File: config.mk
export PLATFORM = asap7
export DESIGN_NAME = seq_detector_param
export DESIGN_NICKNAME = d
export VERILOG_FILES = /design/src/rtl/seq_detector_param_pkg.sv /design/src/rtl/seq_detector_param_btn_sync_edge.sv /design/src/rtl/seq_detector_param.sv
export SDC_FILE = /design/constraint.sdc
export NUM_CORES = 1
export LEC_CHECK = 0
export ABC_AREA = 1
export BUFFER_PORTS_ARGS = -buffer_cell BUFx3_ASAP7_75t_R
export CORE_ASPECT_RATIO = 0.6
export CORE_MARGIN = 0.5
export CORE_UTILIZATION = 62
export CORNER = BC
export DETAILED_ROUTE_END_ITERATION = 12
export MAX_ROUTING_LAYER = M5
export PLACE_DENSITY = 0.85
export SKIP_CTS_REPAIR_TIMING = 1
export SKIP_LAST_GASP = 1
export SLEW_MARGIN = 10
export SYNTH_ARGS = -nofsm -noshare
export SYNTH_HDL_FRONTEND = slang
export SYNTH_SLANG_ARGS = --single-unit
File: constraint.sdc
# times in ps, capacitances in fF
create_clock -name clk -period 260 [get_ports clk]
set_input_delay 26 -clock clk [delete_from_list [all_inputs] [get_ports clk]]
set_output_delay 26 -clock clk [all_outputs]
set_load 0.5 [all_outputs]
File: src/rtl/seq_detector_param_pkg.sv
// Shared symbol constants, event classification and width helper for the
// parametrised sequence detector.
package seq_det_pkg;

  localparam logic SYM_ZERO = 1'b0;
  localparam logic SYM_ONE  = 1'b1;

  typedef enum logic [1:0] {
    EV_IDLE,
    EV_ACCEPT,
    EV_ERROR,
    EV_TIMEOUT
  } event_e;

  // $clog2 yields 0 for values <= 1; registers still need at least one bit.
  function automatic int clog2_min1(input int value);
    int w;
    w = $clog2(value);
    return (w < 1) ? 1 : w;
  endfunction

endpackage

File: src/rtl/seq_detector_param_btn_sync_edge.sv
// Two-flop synchroniser plus registered rising-edge detector for one button.
// The whole chain resets high so a button held through reset yields no edge.
module btn_sync_edge
  import seq_det_pkg::*;
(
  input  logic clk,
  input  logic reset,
  input  logic btn,
  output logic rise
);

  logic meta;
  logic level;
  logic level_d;

  always_ff @(posedge clk or posedge reset) begin
    if (reset) begin
      meta    <= 1'b1;
      level   <= 1'b1;
      level_d <= 1'b1;
      rise    <= 1'b0;
    end else begin
      meta    <= btn;
      level   <= meta;
      level_d <= level;
      rise    <= level & ~level_d;
    end
  end

endmodule

File: src/rtl/seq_detector_param.sv
// Moore sequence detector: button edges enter symbols, the last PAT_LEN
// accepted symbols are compared against PATTERN, with timeout and error strobes.
module seq_detector_param
  import seq_det_pkg::*;
#(
  parameter int                 PAT_LEN = 4,
  parameter logic [PAT_LEN-1:0] PATTERN = 4'b1001,
  parameter int                 TIMEOUT = 0,
  parameter int                 CNT_W   = 8
) (
  input  logic             clk,
  input  logic             reset,
  input  logic             p1,
  input  logic             p0,
  input  logic             overlap_en,
  input  logic             clr,
  output logic             z,
  output logic             match_pulse,
  output logic             err_pulse,
  output logic [CNT_W-1:0] match_count
);

  localparam int FILL_W = $clog2(PAT_LEN + 1);
  localparam int IDLE_W = clog2_min1(TIMEOUT + 1);
  localparam logic [FILL_W-1:0] FULL      = FILL_W'(PAT_LEN);
  localparam logic [IDLE_W-1:0] IDLE_LAST = IDLE_W'((TIMEOUT > 0) ? TIMEOUT - 1 : 0);

  logic rise1;
  logic rise0;

  btn_sync_edge u_sync_p1 (
    .clk   (clk),
    .reset (reset),
    .btn   (p1),
    .rise  (rise1)
  );

  btn_sync_edge u_sync_p0 (
    .clk   (clk),
    .reset (reset),
    .btn   (p0),
    .rise  (rise0)
  );

  logic [PAT_LEN-1:0] hist;
  logic [PAT_LEN-1:0] hist_n;
  logic [FILL_W-1:0]  fill;
  logic [FILL_W-1:0]  fill_n;
  logic [IDLE_W-1:0]  idle;
  logic               hit;
  event_e             ev;

  // Candidate next history and the event class for this cycle; a timeout
  // only fires when no symbol edge competes with it.
  always_comb begin
    hist_n = {hist[PAT_LEN-2:0], rise1 ? SYM_ONE : SYM_ZERO};
    fill_n = (fill == FULL) ? FULL : fill + FILL_W'(1);
    hit    = (fill_n == FULL) && (hist_n == PATTERN);
    ev     = EV_IDLE;
    if (rise1 && rise0) begin
      ev = EV_ERROR;
    end else if (rise1 || rise0) begin
      ev = EV_ACCEPT;
    end else if ((TIMEOUT > 0) && (fill != '0) && (idle == IDLE_LAST)) begin
      ev = EV_TIMEOUT;
    end
  end

  always_ff @(posedge clk or posedge reset) begin
    if (reset) begin
      hist        <= '0;
      fill        <= '0;
      idle        <= '0;
      z           <= 1'b0;
      match_pulse <= 1'b0;
      err_pulse   <= 1'b0;
      match_count <= '0;
    end else begin
      match_pulse <= 1'b0;
      err_pulse   <= 1'b0;
      if (clr) begin
        hist        <= '0;
        fill        <= '0;
        idle        <= '0;
        z           <= 1'b0;
        match_count <= '0;
      end else begin
        case (ev)
          EV_ACCEPT: begin
            hist        <= hist_n;
            idle        <= '0;
            z           <= hit;
            match_pulse <= hit;
            if (hit) begin
              // Non-overlapping mode restarts entry; the stale history is masked by fill.
              fill <= overlap_en ? FULL : '0;
              if (match_count != '1) begin
                match_count <= match_count + CNT_W'(1);
              end
            end else begin
              fill <= fill_n;
            end
          end
          EV_ERROR: begin
            fill      <= '0;
            idle      <= '0;
            z         <= 1'b0;
            err_pulse <= 1'b1;
          end
          EV_TIMEOUT: begin
            fill <= '0;
            idle <= '0;
            z    <= 1'b0;
          end
          default: begin
            idle <= ((TIMEOUT > 0) && (fill != '0)) ? idle + IDLE_W'(1) : '0;
          end
        endcase
      end
    end
  end

endmodule

==> impl_metrics.json <==
{
  "wl_m2_um": 126,
  "simple_gate_fraction_of_synth_area_pct": 29.1,
  "total_power_mw": 0.246,
  "clk-insertion-delay-late_ps": 37,
  "crit_slowest_cell": "DFFASRHQNx1_ASAP7_75t_R",
  "vias_per_cell": 5.90,
  "num_antenna_cells": 0,
  "hold_ws_ps": 3.44,
  "grt_use_total_pct": 12.8,
  "timing.slew.headroom_pct": 65.4,
  "synthDominantCellAreaShare_pct": 46.0,
  "grt_remaining_overflow": 0,
  "dp_worst_setup_slack_ps": 67.1,
  "critPathTopFamily": "simple AND/OR/NAND/NOR gates",
  "utilization_pct": 76.8,
  "yosysUniqueCellTypes": 25,
  "synth.top_cells.by_area": "DFFASRHQNx1_ASAP7_75t_R 46%, NAND2x1_ASAP7_75t_R 8.5%, INVx1_ASAP7_75t_R 5.1%, NAND3x1_ASAP7_75t_R 4.7%, NOR2x1_ASAP7_75t_R 4.7%",
  "syn_area_um2": 20.6,
  "finish.cell_count_without_fillers": 217,
  "timing_worst_slew_pin_value_ps": 111,
  "cp.buffers_inverters": 1,
  "finalSetupViolations": 0,
  "detailroute.via_count": 1281,
  "post_synthesis_register_bit_count": 25,
  "route.detailed.drc": 0,
  "drt.antenna.violating_nets": 0,
  "tritoncts_clock_tree": "built",
  "first_global_vias": 1193,
  "cp_cell_sequence": "NOR2x2 -> NAND2x2 -> NOR2x2 -> NAND2x2 -> INVx5 -> OAI21x1 -> NAND2x1 -> NAND2x1",
  "r2r_endpoint": "match_count[5]",
  "design.final.nets": 192,
  "wl_m3_um": 163,
  "clock_tree.root_cell": "BUFx2_ASAP7_75t_R",
  "crit_required_ps": 284,
  "timing.critical_path.to_type": "flip-flop",
  "post-dp-hpwl_um": 259,
  "postLayoutSetupSlackWorst_ps": 59.1,
  "grt_max_degree": 17,
  "regToRegSetupSlack_ps": 59,
  "min_period_over_period_pct": 77.3,
  "fin_worst_skew_ps": 3.67,
  "grt_first_pass_wirelength_um": 534,
  "ctsLongestPathBuffers": 2,
  "hp-class": "in2reg",
  "fraction_of_the_yosys_area_taken_by_sequential_cells_pct": 46.0,
  "share_of_layout_cells_above_drive_strength_1_pct": 27.6,
  "maxCapViolCount": 0,
  "r2r_worst_path_depth": 8,
  "setup_total_negative_slack_ps": 0,
  "max_clock_freq_mhz": 4980,
  "worstSetupEndpoint": "match_count[5]",
  "synth_top_area_cell": "DFFASRHQNx1_ASAP7_75t_R",
  "worst_setup_path_start_kind": "flip-flop",
  "boundaryPins": 17,
  "p_leak_nw": 11.7,
  "dr_wl_m4_um": 21,
  "core_area_um2": 32.0,
  "drv_slew": 0,
  "synth_area_per_cell_um2": 0.149,
  "syn2layout_area_growth_pct": 19.3,
  "dr.first_iter.drc_count": 35,
  "setup.worst_path.start": "match_count[0]",
  "postSynthCellCount": 138,
  "wl_um": 317,
  "share_of_the_synthesized_netlist_area_taken_by_xor_and_xnor_gates_pct": 3.90,
  "timing.setup.critical_path_class": "reg2reg",
  "min_period_ps": 201,
  "power.density_mw_per_mm2": 10000,
  "route.detailed.wl_per_inst_um": 1.46,
  "synthAdderAreaFrac_pct": 0,
  "total_clock_buffers_created_by_cts": 3,
  "fp.dieW_um": 8.44,
  "r2r-start": "match_count[0]",
  "setup_repair_after_global_routing_missed_its_margin": "no",
  "path_depth": 8,
  "layout.cells.most_common_list": "25 x DFFASRHQNx1_ASAP7_75t_R, 25 x TIEHIx1_ASAP7_75t_R, 24 x INVx1_ASAP7_75t_R",
  "place_congestion": 0.587,
  "place.detailed.instances": 208,
  "clock_tree_sinks": 25,
  "die_h_um": 5.46,
  "timing.critical_path.slowest_cell_delay_ps": 63,
  "cp_data_arrival_time_ps": 225,
  "clk_transition_reported_paths_ps": 31,
  "synth_compound_gate_area_share_pct": 11.8,
  "warning_count_from_the_yosys_run": 1,
  "initial_core_util_pct": 64.4,
  "port_buffers": 16,
  "dominant_combinational_cell_family_by_area_after_synthesis": "simple AND/OR/NAND/NOR gates",
  "die-area_um2": 46.1,
  "post-route-cell-area_um2": 24.6,
  "outcome": "finished clean",
  "worst_ir_drop_vdd_mv": 3.15,
  "rows": 16,
  "cts.htree.levels": 1,
  "timing_hold_violations_final": 0,
  "path_max_fanout": 6,
  "placed_cell_area_um2": 23.7,
  "dr.pass1.iters": 4
}
==> flip-flops by register name (all words and copies together) (netlist names) <==
register / cells
match_count: 8
fill: 3
hist: 3
err_pulse: 1
match_pulse: 1
u_sync_p0.level: 1
u_sync_p0.level_d: 1
u_sync_p0.meta: 1
u_sync_p0.rise: 1
u_sync_p1.level: 1
u_sync_p1.level_d: 1
u_sync_p1.meta: 1
u_sync_p1.rise: 1
z: 1
==> cells by family after synthesis <==
kind of cell / after synthesis
and+or+nand+nor: 55
buffers and inverters: 31
DFF: 25
AOI/OAI and AO/OA: 21
xor gates and xnor gates: 5
other: 1
==> Yosys cell counts <==
cell	number
NOR2x2_ASAP7_75t_R	6
AO22x1_ASAP7_75t_R	2
NOR2x1_ASAP7_75t_R	11
AND3x1_ASAP7_75t_R	2
NAND3x1_ASAP7_75t_R	6
INVx1_ASAP7_75t_R	24
NAND2x1_ASAP7_75t_R	20
NAND3x2_ASAP7_75t_R	1
OAI22x1_ASAP7_75t_R	1
AO21x1_ASAP7_75t_R	3
NOR3x1_ASAP7_75t_R	1
BUFx6f_ASAP7_75t_R	1
AO32x1_ASAP7_75t_R	1
OAI21x1_ASAP7_75t_R	8
DFFASRHQNx1_ASAP7_75t_R	25
XOR2x2_ASAP7_75t_R	5
INVx5_ASAP7_75t_R	1
BUFx3_ASAP7_75t_R	2
INVx6_ASAP7_75t_R	2
OA211x2_ASAP7_75t_R	1
INVx8_ASAP7_75t_R	1
TIEHIx1_ASAP7_75t_R	1
NAND2x2_ASAP7_75t_R	2
AND2x2_ASAP7_75t_R	6
AOI21x1_ASAP7_75t_R	5
==> layer usage <==
layer	part of all wire [%]	up-vias	track usage (%)
M3	51	62	19.9
M4	6.6	12	3.43
M5	1.6	0	1.53
M6	0	0	-
M1	-	486	-
M2	40	721	23.1
M7	0	-	-
==> power by group <==
group	internal, mW	switching, mW	total [mW]
sequential	0.102	0.0118	0.114
combinational	0.0177	0.0284	0.0461
clock	0.0420	0.0441	0.0861
==> worst register-to-register path, stage delays in order (launching register included) <==
cell,delay (ps)
DFFASRHQNx1_ASAP7_75t_R,63
NOR2x2_ASAP7_75t_R,23
NAND2x2_ASAP7_75t_R,16
NOR2x2_ASAP7_75t_R,13
NAND2x2_ASAP7_75t_R,21
INVx5_ASAP7_75t_R,12
OAI21x1_ASAP7_75t_R,19
NAND2x1_ASAP7_75t_R,10
NAND2x1_ASAP7_75t_R,10
==> layout make-up <==
type | instances | area, um2
inverter | 28 | 1.53
tap | 32 | 0.933
fill | 163 | 7.41
timing repair buffer | 22 | 1.85
multi-input combinational | 81 | 9.21
sequential | 25 | 9.48
tie | 25 | 1.09
clock buffer | 4 | 0.452
==> worst min-delay path by stage <==
stage	end	slack (ps)	cells past startpoint	from
CTS	u_sync_p0.meta	-17	1	p0
floorplan	u_sync_p0.meta	16	0	p0
detailed placement	u_sync_p0.meta	26	1	p0
global placement	u_sync_p0.meta	26	1	p0
finish	match_count[4]	3	2	clr
global route	match_count[4]	3	2	clr
Power figures use the tool's default switching activity.
